$ cat src/rtl/sha256_round_ctrl_pkg.sv
// sha256_round_ctrl_pkg: shared types and constants for the SHA-256 round sequencer
package sha256_round_ctrl_pkg;
  localparam int DEF_ROUNDS = 64;
  localparam int DEF_MSG_WORDS = 16;
  localparam int DEF_CNT_W = 6;
  typedef enum logic [2:0] {IDLE, INIT, ROUND, FINAL, DONE} state_t;
  localparam logic [0:7][31:0] IV = {
    32'h6a09e667, 32'hbb67ae85, 32'h3c6ef372, 32'ha54ff53a,
    32'h510e527f, 32'h9b05688c, 32'h1f83d9ab, 32'h5be0cd19
  };
endpackage

$ cat src/rtl/sha256_round_ctrl_if.sv
// sha256_round_ctrl_if: block handshake, datapath controls and digest handshake of the round sequencer
interface sha256_round_ctrl_if
  import sha256_round_ctrl_pkg::*;
#(parameter int CNT_W = DEF_CNT_W);
  logic valid, ready, first, abort, init, iv_sel, round_en, w_expand;
  logic h_update, digest_valid, digest_ready, busy;
  logic [CNT_W-1:0] round_cnt, k_addr;
  logic [3:0] w_idx;
  modport master (
    output valid, first, abort, digest_ready,
    input ready, init, iv_sel, round_en, round_cnt, k_addr, w_idx, w_expand, h_update, digest_valid, busy
  );
  modport slave (
    input valid, first, abort, digest_ready,
    output ready, init, iv_sel, round_en, round_cnt, k_addr, w_idx, w_expand, h_update, digest_valid, busy
  );
endinterface

$ cat src/rtl/sha256_round_ctrl_counter.sv
// sha256_round_ctrl_counter: round index counter with clear, enable and terminal-count flag
module sha256_round_ctrl_counter #(
  parameter int ROUNDS = 64,
  parameter int CNT_W = 6
) (
  input  logic             clk,
  input  logic             rst,
  input  logic             clear,
  input  logic             en,
  output logic [CNT_W-1:0] cnt,
  output logic             tc
);
  always_ff @(posedge clk or posedge rst)
    if (rst) cnt <= '0;
    else if (clear) cnt <= '0;
    else if (en) cnt <= cnt + CNT_W'(1);
  assign tc = cnt == CNT_W'(ROUNDS - 1);
endmodule

$ cat src/rtl/sha256_round_ctrl.sv
// sha256_round_ctrl: steps the SHA-256 compression datapath through its rounds, one per clock
module sha256_round_ctrl
  import sha256_round_ctrl_pkg::*;
#(
  parameter int ROUNDS = DEF_ROUNDS,
  parameter int MSG_WORDS = DEF_MSG_WORDS,
  parameter int CNT_W = DEF_CNT_W
) (
  input logic clk,
  input logic rst,
  sha256_round_ctrl_if.slave bus
);
  state_t state, state_nx;
  logic [CNT_W-1:0] cnt;
  logic tc, clear, en;
  always_comb begin
    state_nx = state;
    case (state)
      IDLE:    state_nx = bus.valid ? INIT : IDLE;
      INIT:    state_nx = bus.abort ? IDLE : ROUND;
      ROUND:   state_nx = bus.abort ? IDLE : tc ? FINAL : ROUND;
      FINAL:   state_nx = bus.abort ? IDLE : DONE;
      DONE:    state_nx = bus.digest_ready ? IDLE : DONE;
      default: state_nx = IDLE;
    endcase
  end
  // counter holds at the last round through FINAL/DONE so it never wraps within a block
  assign clear = state_nx == IDLE || state_nx == INIT;
  assign en = state == ROUND && !tc;
  sha256_round_ctrl_counter #(.ROUNDS(ROUNDS), .CNT_W(CNT_W)) u_cnt (
    .clk(clk), .rst(rst), .clear(clear), .en(en), .cnt(cnt), .tc(tc)
  );
  // outputs are registered from the next state so nothing combinational reaches the ports
  always_ff @(posedge clk or posedge rst)
    if (rst) begin
      state <= IDLE;
      bus.ready <= 1'b1;
      bus.busy <= 1'b0;
      bus.init <= 1'b0;
      bus.round_en <= 1'b0;
      bus.h_update <= 1'b0;
      bus.digest_valid <= 1'b0;
      bus.iv_sel <= 1'b0;
    end else begin
      state <= state_nx;
      bus.ready <= state_nx == IDLE;
      bus.busy <= state_nx != IDLE;
      bus.init <= state_nx == INIT;
      bus.round_en <= state_nx == ROUND;
      bus.h_update <= state_nx == FINAL;
      bus.digest_valid <= state_nx == DONE;
      if (state == IDLE && bus.valid) bus.iv_sel <= bus.first;
    end
  assign bus.round_cnt = cnt;
  assign bus.k_addr = cnt;
  assign bus.w_idx = cnt[3:0];
  assign bus.w_expand = cnt >= CNT_W'(MSG_WORDS);
endmodule
$ cat src/flat_wrapper.sv
// flat-port wrapper written by rule: the top's interface ports become plain ports
module sha256_round_ctrl_flat import sha256_round_ctrl_pkg::*;
#(
  parameter int ROUNDS = DEF_ROUNDS,
  parameter int MSG_WORDS = DEF_MSG_WORDS,
  parameter int CNT_W = DEF_CNT_W
)
  (clk, rst, bus_valid, bus_first, bus_abort, bus_digest_ready, bus_ready, bus_init, bus_iv_sel, bus_round_en, bus_round_cnt, bus_k_addr, bus_w_idx, bus_w_expand, bus_h_update, bus_digest_valid, bus_busy);
  sha256_round_ctrl_if #(.CNT_W(CNT_W)) bus_i ();
  input logic clk;
  input logic rst;
  input wire logic [$bits(bus_i.valid)-1:0] bus_valid;
  input wire logic [$bits(bus_i.first)-1:0] bus_first;
  input wire logic [$bits(bus_i.abort)-1:0] bus_abort;
  input wire logic [$bits(bus_i.digest_ready)-1:0] bus_digest_ready;
  output wire logic [$bits(bus_i.ready)-1:0] bus_ready;
  output wire logic [$bits(bus_i.init)-1:0] bus_init;
  output wire logic [$bits(bus_i.iv_sel)-1:0] bus_iv_sel;
  output wire logic [$bits(bus_i.round_en)-1:0] bus_round_en;
  output wire logic [$bits(bus_i.round_cnt)-1:0] bus_round_cnt;
  output wire logic [$bits(bus_i.k_addr)-1:0] bus_k_addr;
  output wire logic [$bits(bus_i.w_idx)-1:0] bus_w_idx;
  output wire logic [$bits(bus_i.w_expand)-1:0] bus_w_expand;
  output wire logic [$bits(bus_i.h_update)-1:0] bus_h_update;
  output wire logic [$bits(bus_i.digest_valid)-1:0] bus_digest_valid;
  output wire logic [$bits(bus_i.busy)-1:0] bus_busy;
  assign bus_i.valid = bus_valid;
  assign bus_i.first = bus_first;
  assign bus_i.abort = bus_abort;
  assign bus_i.digest_ready = bus_digest_ready;
  assign bus_ready = bus_i.ready;
  assign bus_init = bus_i.init;
  assign bus_iv_sel = bus_i.iv_sel;
  assign bus_round_en = bus_i.round_en;
  assign bus_round_cnt = bus_i.round_cnt;
  assign bus_k_addr = bus_i.k_addr;
  assign bus_w_idx = bus_i.w_idx;
  assign bus_w_expand = bus_i.w_expand;
  assign bus_h_update = bus_i.h_update;
  assign bus_digest_valid = bus_i.digest_valid;
  assign bus_busy = bus_i.busy;
  sha256_round_ctrl #(.ROUNDS(ROUNDS), .MSG_WORDS(MSG_WORDS), .CNT_W(CNT_W)) u_core (.clk(clk), .rst(rst), .bus(bus_i));
endmodule
$ cat config.mk
export PLATFORM = asap7
export DESIGN_NAME = sha256_round_ctrl_flat
export DESIGN_NICKNAME = d
export VERILOG_FILES = /design/src/rtl/sha256_round_ctrl_pkg.sv /design/src/rtl/sha256_round_ctrl_if.sv /design/src/rtl/sha256_round_ctrl_counter.sv /design/src/rtl/sha256_round_ctrl.sv /design/src/flat_wrapper.sv
export SDC_FILE = /design/constraint.sdc
export NUM_CORES = 1
export LEC_CHECK = 0
export BUFFER_PORTS_ARGS = -buffer_cell BUFx2_ASAP7_75t_R
export CAP_MARGIN = 30
export CELL_PAD_IN_SITES_DETAIL_PLACEMENT = 1
export CELL_PAD_IN_SITES_GLOBAL_PLACEMENT = 1
export CORE_ASPECT_RATIO = 0.6
export CORE_MARGIN = 2
export CORE_UTILIZATION = 38
export CORNER = TC
export CTS_CLUSTER_DIAMETER = 30
export DETAILED_ROUTE_END_ITERATION = 6
export PLACE_DENSITY = 0.81
export SLEW_MARGIN = 15
export SYNTH_ARGS = -nofsm -noshare
export SYNTH_HDL_FRONTEND = slang
export SYNTH_SLANG_ARGS = --single-unit
$ cat constraint.sdc
# times in ps, capacitances in fF
create_clock -name clk -period 330 [get_ports clk]
set_input_delay 49.5 -clock clk [delete_from_list [all_inputs] [get_ports clk]]
set_output_delay 49.5 -clock clk [all_outputs]
set_load 3 [all_outputs]
======== Word-level counts from Yosys, hierarchy flattened ========
Cells that the tools add are included.
cells by class
  $add $sub $neg .......................... 1
  magnitude comparators ................... 1
  equal/unequal tests ..................... 9
  mux-type cells .......................... 9
  reductions and logical operators ........ 8
operators with widths
  kind                                                 number
  case mux 3 bit (5 select lines)                      1
  equality test 3 x 2 -> 1 bit, second input constant  4
  2-to-1 mux 6 bit                                     2
  2-to-1 mux 3 bit                                     3
  adder 6 x 1 -> 6 bit, second input constant          1
  equality test 3 x 1 -> 1 bit, second input constant  2
  equality test 3 bit, second input constant           2
  equality test 6 bit, second input constant           1
  >= comparator 6 x 5 -> 1 bit, second input constant  1
  logical NOT 3 bit                                    2
  nonzero test 3 bit                                   1
  logical AND 1 bit                                    2
  2-to-1 mux 1 bit                                     2
  2-to-1 mux 2 bit                                     1
  nonzero test 2 bit                                   1
  logical NOT 1 bit                                    1
  logical OR 1 bit                                     1
storage, ports and cells
  bits in registers ....................... 16
  input port bits ......................... 6
  word-level logic and storage cells ...... 37

======== Logic depth before layout (Yosys ltp) ========
Gate-level depths: netlist (run 1).
  depth after elaboration ................. 7
  depth in mapped cells ................... 5
  depth with buffers taken out ............ 4

======== Modules after synthesis ========
From an unflattened synthesis (run 1), not the netlist that was laid out.
second synthesis, totals
  cells, all modules ...................... 100
  area, all modules ....................... 13.151 µm²
by module, submodules not included
  module                     instances  cells an instance  area each (µm²)
  sha256_round_ctrl          1          60                 7.873
  sha256_round_ctrl_counter  1          40                 5.278

======== Worst setup path before layout (run 1) ========
No wires, ideal clock.
  path kind ............................... reg-to-reg
  start ................................... register u_core.u_cnt.cnt[0]
  end ..................................... register u_core.u_cnt.cnt[4]
  setup time .............................. 7.9 ps
  arrival time ............................ 229.5 ps
  slack ................................... 92.6 ps
  cell stages (with the launch flop) ...... 6
  cells stage by stage .................... DFFASRHQNx1 > BUFx6f > OR3x1 > OR4x2 > OR4x1 > AND3x2
between the ends
  cells in the longest elaborated chain, start to end .. 7
  elaborated cells between the ends (all ways) .. 13
ends and longest elaborated chain
  what                                                                      line                             source
  start, declared                                                           sha256_round_ctrl_counter.sv:10  output logic [CNT_W-1:0] cnt,
  start signal, assigned                                                    sha256_round_ctrl_counter.sv:16  else if (en) cnt <= cnt + CNT_W'(1);
  equality test 6 bit                                                       sha256_round_ctrl_counter.sv:17  assign tc = cnt == CNT_W'(ROUNDS - 1);
  2-to-1 mux 1 bit                                                          sha256_round_ctrl.sv:21          ROUND: state_nx = bus.abort ? IDLE : tc ? FINAL : ROUND;
  2-to-1 mux 3 bit                                                          sha256_round_ctrl.sv:21
  case mux 3 bit (5 select lines)                                           sha256_round_ctrl.sv:18          case (state)
  equality test 3 x 1 -> 1 bit / logical NOT 3 bit (equally long branches)  sha256_round_ctrl.sv:28          assign clear = state_nx == IDLE || state_nx == INIT;
  logical OR 1 bit                                                          sha256_round_ctrl.sv:28
  2-to-1 mux 6 bit / nonzero test 2 bit (equally long branches)             n/a
Several ways; a longest one is shown, not always the timed one. The select of a mux whose other input is x is not followed.
A chain may end at the register's enable or synchronous reset.

======== Worst setup path after layout (run 1) ========
  start ................................... register u_core.u_cnt.cnt[0]
  end ..................................... register u_core.u_cnt.cnt[3]
Same word-level chain as after synthesis.

==> impl_metrics.env, run 1 <==
export IMPL_outcome="finished clean"
export IMPL_nets_final=131
export IMPL_cts_made_buffers=3
export IMPL_critPathRequiredTime_ps=356
export IMPL_placed_instance_count=150
export IMPL_synth_compound_gate_area_share=0.0951
export IMPL_count_of_port_buffers_added_during_placement=29
export IMPL_maximum_fanout_encountered_on_the_critical_timing_path=7
export IMPL_startpoint_type="register"
export IMPL_first_pass_grt_wire_length_um=407
export IMPL_grt_setup_unrepaired="no"
export IMPL_routedWlPerCell_um=1.70
export IMPL_synth_area_per_cell_um2=0.129
export IMPL_clock_slew_seen_by_the_registers_of_the_worst_setup_and_hold_paths_ps=30
export IMPL_cts_repair_resize_count=0
export IMPL_cell_family_with_the_largest_share_of_critical_path_delay="simple AND/OR/NAND/NOR gates"
export IMPL_fmax_ghz=3.88
export IMPL_netlist_instances=90
export IMPL_multiInputGateArea_um2=4.11
export IMPL_critical_path_startpoint="u_core.u_cnt.cnt[0]$_DFFE_PP0P_"
export IMPL_routed_vias=821
export IMPL_power_density_nw_per_um2=8210
export IMPL_fraction_of_the_mapped_netlist_area_in_adder_cells=0
export IMPL_syn_cell_area_um2=11.6
export IMPL_antenna_cells=0
export IMPL_core_region_area_um2=28.6
export IMPL_rr_endpoint="u_core.u_cnt.cnt[3]$_DFFE_PP0P_"
export IMPL_gr_usage_total=0.0348
export IMPL_via_count_of_the_first_global_routing_pass=799
export IMPL_grt_total_ovfl=0
export IMPL_htree_num_levels=1
export IMPL_grt_max_degree=16
export IMPL_slowest_delay_ps=87
export IMPL_register_area_um2=5.69
export IMPL_criticalPathCategory="reg2reg"
export IMPL_pleak_nw=10.9
export IMPL_count_of_cells_along_the_worst_register_to_register_path=4
export IMPL_timing_clock_skew_ps=4.86
export IMPL_gp_congestion=0.478
export IMPL_tightest_slew_ps=135
export IMPL_hold_class="in2reg"
export IMPL_worstPathCellList="OR3x1 -> OR4x2 -> NAND2x1 -> AND3x1"
export IMPL_dpl_instance_area_um2=14.2
export IMPL_post_cts_setup_buffer_count=0
export IMPL_fin_setup_tns_ps=0
export IMPL_route_final_wire_length_um=262
export IMPL_synth_area_leader_cell="DFFASRHQNx1_ASAP7_75t_R"
export IMPL_row_count=15
export IMPL_avgViaCountPerCell=5.33
export IMPL_synth_xor_area_share=0
export IMPL_cts_tree="done"
export IMPL_hold_path_cell_count=2
export IMPL_postSynthRegisterBits=15
export IMPL_synth_flop_cell="DFFASRHQNx1_ASAP7_75t_R"
export IMPL_netSwitchingPower_w=0.0000410
export IMPL_yosys_warning_total=1
export IMPL_filler_cell_count=223
export IMPL_clock_sinks=15
export IMPL_largest_family_of_logic_cells_by_synthesized_area="simple AND/OR/NAND/NOR gates"
export IMPL_layout_drive_gt1_share=0.395
export IMPL_slew_hr=0.579
export IMPL_ios=30
export IMPL_floorplan_initialDensity=0.407
export IMPL_worst_skew_pair_late_latency_ps=45
export IMPL_critPathCaptureType="register"
export IMPL_post_synth_top_count_cell="INVx1_ASAP7_75t_R"
export IMPL_width_of_the_chip_um=11.1
export IMPL_detail_route_antenna_nets=0
export IMPL_synth_distinct_cells=18
export IMPL_synthToLayoutAreaGrowth_pct=25.8
export IMPL_max_vdd_ir_drop_mv=1.41
export IMPL_totalPowerFinal_w=0.000120
export IMPL_cts_hold_buffers_added=0
export IMPL_die_h_um=8.29
export IMPL_finalInstanceArea_um2=14.7
export IMPL_design_die_area_um2=92.4
export IMPL_path_buf_inv=0
export IMPL_timing_final_crit_period_ps=258
export IMPL_critPathArrivalTime_ps=284
export IMPL_post_route_drc_count=0
export IMPL_dr_pass1_iters=2
export IMPL_synthSimpleGateAreaFrac=0.258
export IMPL_maxSlewViolCount=0
export IMPL_reg2reg_setup_slack_ps=72
export IMPL_crit_reg2reg_launch="u_core.u_cnt.cnt[0]$_DFFE_PP0P_"
export IMPL_fin_crit_sh=0.782
export IMPL_p_sw_frac=0.341
export IMPL_synth_top_cells_by_area="DFFASRHQNx1_ASAP7_75t_R (49%), BUFx2_ASAP7_75t_R (7.5%), INVx1_ASAP7_75t_R (6.8%)"
export IMPL_synth_seq_area_share=0.488
export IMPL_intPower_w=0.0000794
export IMPL_seq_power_share=0.392
export IMPL_critical_path_endpoint="u_core.u_cnt.cnt[3]$_DFFE_PP0P_"
export IMPL_finalNonFillerCells=154
export IMPL_final_setup_violation_count=0
export IMPL_cp_num_cells=4
export IMPL_clock_power_share=0.333
export IMPL_synthArstFlopShare=1.00
export IMPL_ctsRootBufferMaster="BUFx2_ASAP7_75t_R"
export IMPL_synth_top_cell_area_share=0.488
export IMPL_max_cap_violations=0
export IMPL_final_hold_viol_count=0
export IMPL_power_share_combinational=0.275
export IMPL_cp_slowest_cell="DFFASRHQNx1_ASAP7_75t_R"
export IMPL_synth_cells_most_frequent="INVx1_ASAP7_75t_R (18), DFFASRHQNx1_ASAP7_75t_R (15), BUFx2_ASAP7_75t_R (12)"
export IMPL_detailedPlacementHpwl_um=220
export IMPL_clock_tree_buffer_depth=2
export IMPL_initialDrtViolationCount=24
## power by group through the flow
stage,combinational [W],clock (W),sequential (W)
final,0.0000331,0.0000401,0.0000471
after global routing,0.0000351,0.0000425,0.0000475
after CTS,0.0000337,0.0000406,0.0000472
after detailed placement,0.0000336,0,0.0000484
after global placement,0.0000329,0,0.0000482
after floorplan,0.0000262,0,0.0000476
## worst min-delay path by stage
stage	startpoint	endpoint	slack (ps)
floorplan	rst	u_core.bus.busy$_DFF_PP0_	60
global placement	u_core.bus.iv_sel$_DFFE_PP0P_	u_core.bus.iv_sel$_DFFE_PP0P_	72
detailed placement	u_core.bus.iv_sel$_DFFE_PP0P_	u_core.bus.iv_sel$_DFFE_PP0P_	73
finish	bus_valid	u_core.bus.init$_DFF_PP0_	27
CTS	bus_valid	u_core.bus.init$_DFF_PP0_	27
global route	bus_valid	u_core.bus.init$_DFF_PP0_	25
## flip-flops by register name, summed over array words and instances, names as in the netlist
name,flops
u_core.bus.init,1
u_core.bus.h_update,1
u_core.bus.round_en,1
u_core.state,2
u_core.bus.digest_valid,1
u_core.bus.ready,1
u_core.u_cnt.cnt,6
u_core.bus.busy,1
u_core.bus.iv_sel,1
## worst reg2reg max path: stages (launching register included)
cell and delay, ps:
DFFASRHQNx1_ASAP7_75t_R 87, OR3x1_ASAP7_75t_R 48, OR4x2_ASAP7_75t_R 61, NAND2x1_ASAP7_75t_R 16, AND3x1_ASAP7_75t_R 27
## per-stage QoR
stage | hold WS (ps) | util | worst slack, ps
after floorplan | 59.5 | - | 92.6
after global placement | 72.0 | 0.497 | 80.0
after detailed placement | 73.5 | 0.497 | 75.2
after CTS | 26.7 | 0.511 | 74.9
after global routing | 25.0 | 0.511 | 67.2
final | 27.2 | 0.511 | 72.0
## per-layer routing
metal / up-vias / track usage / routed length (um)
M5: 0 / 0.0151 / 21
M1: 321 / - / -
M4: 19 / 0.0230 / 28
M3: 56 / 0.0610 / 108
M7: - / 0 / 0
M6: 0 / 0 / 0
M2: 425 / 0.0727 / 103
## cells in the final DEF (no fill, tap or decap)
cell type	netlist	routed
NOR2x1_ASAP7_75t_R	2	2
OA21x2_ASAP7_75t_R	4	4
AND3x1_ASAP7_75t_R	5	5
OR4x2_ASAP7_75t_R	1	1
BUFx2_ASAP7_75t_R	12	32
OR3x1_ASAP7_75t_R	6	6
OR4x1_ASAP7_75t_R	3	3
AND3x2_ASAP7_75t_R	1	1
DFFASRHQNx1_ASAP7_75t_R	15	15
TIEHIx1_ASAP7_75t_R	1	15
INVx1_ASAP7_75t_R	18	18
NAND2x1_ASAP7_75t_R	6	6
AND2x2_ASAP7_75t_R	5	5
OR2x2_ASAP7_75t_R	3	3
BUFx10_ASAP7_75t_R	0	1
OAI21x1_ASAP7_75t_R	5	5
OR2x4_ASAP7_75t_R	1	1
OA211x2_ASAP7_75t_R	1	1
## logic make-up (layout without fill, tap and decap cells)
group	Yosys count	count (layout)
simple gates	33	33
flops	15	15
compound gates	10	10
other cells	1	15
buf+inv	31	51
## layout make-up
type / count / area share
Inverter: 18 / 0.0537
Clock buffer: 4 / 0.0289
Multi-Input combinational cell: 43 / 0.281
Timing Repair Buffer: 29 / 0.144
Tie cell: 15 / 0.0448
Tap cell: 30 / 0.0597
Sequential cell: 15 / 0.388
Note: power is estimated with default switching activity, not from simulation.
==> inputs of run 2 (changes only) <==
Settings changed: CORE_UTILIZATION 38 to 34, PLACE_DENSITY 0.81 to 0.77.
Clock period 330 ps to 236 ps, I/O delays scaled along.
==> impl_metrics.env, run 2 (same netlist as run 1, synthesis figures left out) <==
export IMPL_final_setup_violation_count=0
export IMPL_power_density_nw_per_um2=11100
export IMPL_finalNonFillerCells=163
export IMPL_max_cap_violations=0
export IMPL_critPathArrivalTime_ps=268
export IMPL_fmax_ghz=4.40
export IMPL_critical_path_startpoint="u_core.u_cnt.cnt[0]$_DFFE_PP0P_"
export IMPL_die_h_um=8.53
export IMPL_width_of_the_chip_um=11.6
export IMPL_critPathCaptureType="register"
export IMPL_dpl_instance_area_um2=14.8
export IMPL_pleak_nw=12.3
export IMPL_intPower_w=0.000112
export IMPL_timing_clock_skew_ps=3.13
export IMPL_first_pass_grt_wire_length_um=424
export IMPL_crit_reg2reg_launch="u_core.u_cnt.cnt[0]$_DFFE_PP0P_"
export IMPL_outcome="finished clean"
export IMPL_clock_sinks=15
export IMPL_slew_hr=0.595
export IMPL_cts_tree="done"
export IMPL_hold_class="in2async"
export IMPL_dp_slack_ps=11.8
export IMPL_count_of_cells_along_the_worst_register_to_register_path=4
export IMPL_placed_instance_count=158
export IMPL_rr_endpoint="u_core.u_cnt.cnt[4]$_DFFE_PP0P_"
export IMPL_filler_cell_count=242
export IMPL_layout_drive_gt1_share=0.427
export IMPL_count_of_port_buffers_added_during_placement=29
export IMPL_detail_route_antenna_nets=0
export IMPL_design_die_area_um2=98.6
export IMPL_avgViaCountPerCell=5.23
export IMPL_netSwitchingPower_w=0.0000577
export IMPL_ios=30
export IMPL_final_hold_viol_count=0
export IMPL_mostFrequentLayoutCells="BUFx2_ASAP7_75t_R (32), INVx1_ASAP7_75t_R (18), DFFASRHQNx1_ASAP7_75t_R (15), TIEHIx1_ASAP7_75t_R (15), BUFx3_ASAP7_75t_R (7)"
export IMPL_cts_hold_buffers_added=0
export IMPL_synthToLayoutAreaGrowth_pct=31.5
export IMPL_htree_num_levels=1
export IMPL_maximum_fanout_encountered_on_the_critical_timing_path=6
export IMPL_seq_power_share=0.384
export IMPL_totalPowerFinal_w=0.000170
export IMPL_p_sw_frac=0.340
export IMPL_power_share_combinational=0.287
export IMPL_via_count_of_the_first_global_routing_pass=835
export IMPL_routedWlPerCell_um=1.65
export IMPL_fin_crit_sh=0.962
export IMPL_cts_made_buffers=3
export IMPL_critical_path_endpoint="u_core.u_cnt.cnt[4]$_DFFE_PP0P_"
export IMPL_cts_repair_resize_count=0
export IMPL_largest_reg_flops=6
export IMPL_layout_cells_most_common="BUFx2_ASAP7_75t_R"
export IMPL_routed_vias=853
export IMPL_fin_setup_tns_ps=0
export IMPL_post_cts_setup_buffer_count=0
export IMPL_postLayoutSetupSlackWorst_ps=8.90
export IMPL_antenna_cells=0
export IMPL_largest_registers="u_core.u_cnt.cnt x6, u_core.state x2"
export IMPL_grt_max_degree=16
export IMPL_max_vdd_ir_drop_mv=2.84
export IMPL_initialDrtViolationCount=17
export IMPL_critPathRequiredTime_ps=277
export IMPL_clock_power_share=0.329
export IMPL_nets_final=138
export IMPL_tightest_slew_ps=130
export IMPL_gp_congestion=0.514
export IMPL_grt_total_ovfl=0
export IMPL_finalInstanceArea_um2=15.3
export IMPL_startpoint_type="register"
export IMPL_dr_pass1_iters=3
export IMPL_timing_final_crit_period_ps=227
export IMPL_core_region_area_um2=32.2
export IMPL_register_with_the_most_flip_flops="u_core.u_cnt.cnt"
export IMPL_gr_usage_total=0.0350
export IMPL_clock_tree_buffer_depth=2
export IMPL_reg2reg_setup_slack_ps=9
export IMPL_floorplan_initialDensity=0.362
export IMPL_detailedPlacementHpwl_um=220
export IMPL_ctsRootBufferMaster="BUFx2_ASAP7_75t_R"
export IMPL_post_route_drc_count=0
export IMPL_criticalPathCategory="reg2reg"
export IMPL_row_count=16
export IMPL_clock_slew_seen_by_the_registers_of_the_worst_setup_and_hold_paths_ps=28
export IMPL_grt_setup_unrepaired="no"
export IMPL_worst_skew_pair_late_latency_ps=44
export IMPL_route_final_wire_length_um=269
export IMPL_maxSlewViolCount=0
run 2: stage by stage:
| step | util | hold WS (ps) |
|---|---|---|
| floorplan | - | 45.4 |
| global placement | 0.460 | 66.9 |
| detailed placement | 0.460 | 67.5 |
| CTS | 0.473 | 16.4 |
| global route | 0.476 | 15.8 |
| finish | 0.476 | 16.6 |
run 2: worst min-delay path by stage:
stage	cells past startpoint	slack, ps	end
detailed placement	2	67	u_core.bus.init$_DFF_PP0_
CTS	2	16	u_core.bus.init$_DFF_PP0_
global placement	2	67	u_core.bus.init$_DFF_PP0_
floorplan	1	45	u_core.bus.busy$_DFF_PP0_
finish	2	17	u_core.bus.busy$_DFF_PP0_
global route	2	16	u_core.bus.init$_DFF_PP0_
run 2: power by group through the flow:
| stage | clock network, W | logic [W] | registers, W |
|---|---|---|---|
| global placement | 0 | 0.0000470 | 0.0000670 |
| CTS | 0.0000563 | 0.0000479 | 0.0000654 |
| floorplan | 0 | 0.0000366 | 0.0000666 |
| global route | 0.0000591 | 0.0000515 | 0.0000657 |
| detailed placement | 0 | 0.0000477 | 0.0000671 |
| finish | 0.0000559 | 0.0000489 | 0.0000653 |
run 2: worst max-delay path: stages (launching register included):
cell,delay [ps]
DFFASRHQNx1_ASAP7_75t_R,65
OR3x1_ASAP7_75t_R,41
OR4x2_ASAP7_75t_R,56
OR4x1_ASAP7_75t_R,42
AND3x2_ASAP7_75t_R,20
run 2: cell type report:
cell class                      instances  area (um2)  share of cell area
Tie cell                               15       0.656              0.0428
Tap cell                               32       0.933              0.0609
Multi-Input combinational cell         43        4.11               0.268
Timing Repair Buffer                   36        2.73               0.178
Sequential cell                        15        5.69               0.371
Inverter                               18       0.787              0.0514
Clock buffer                            4       0.423              0.0276
run 2: routing by layer:
metal,up-vias,wire length [um],GRT usage
M5,0,14,0.0110
M1,335,-,-
M3,47,118,0.0656
M6,0,0,0
M7,-,0,0
M4,18,26,0.0216
M2,453,109,0.0730
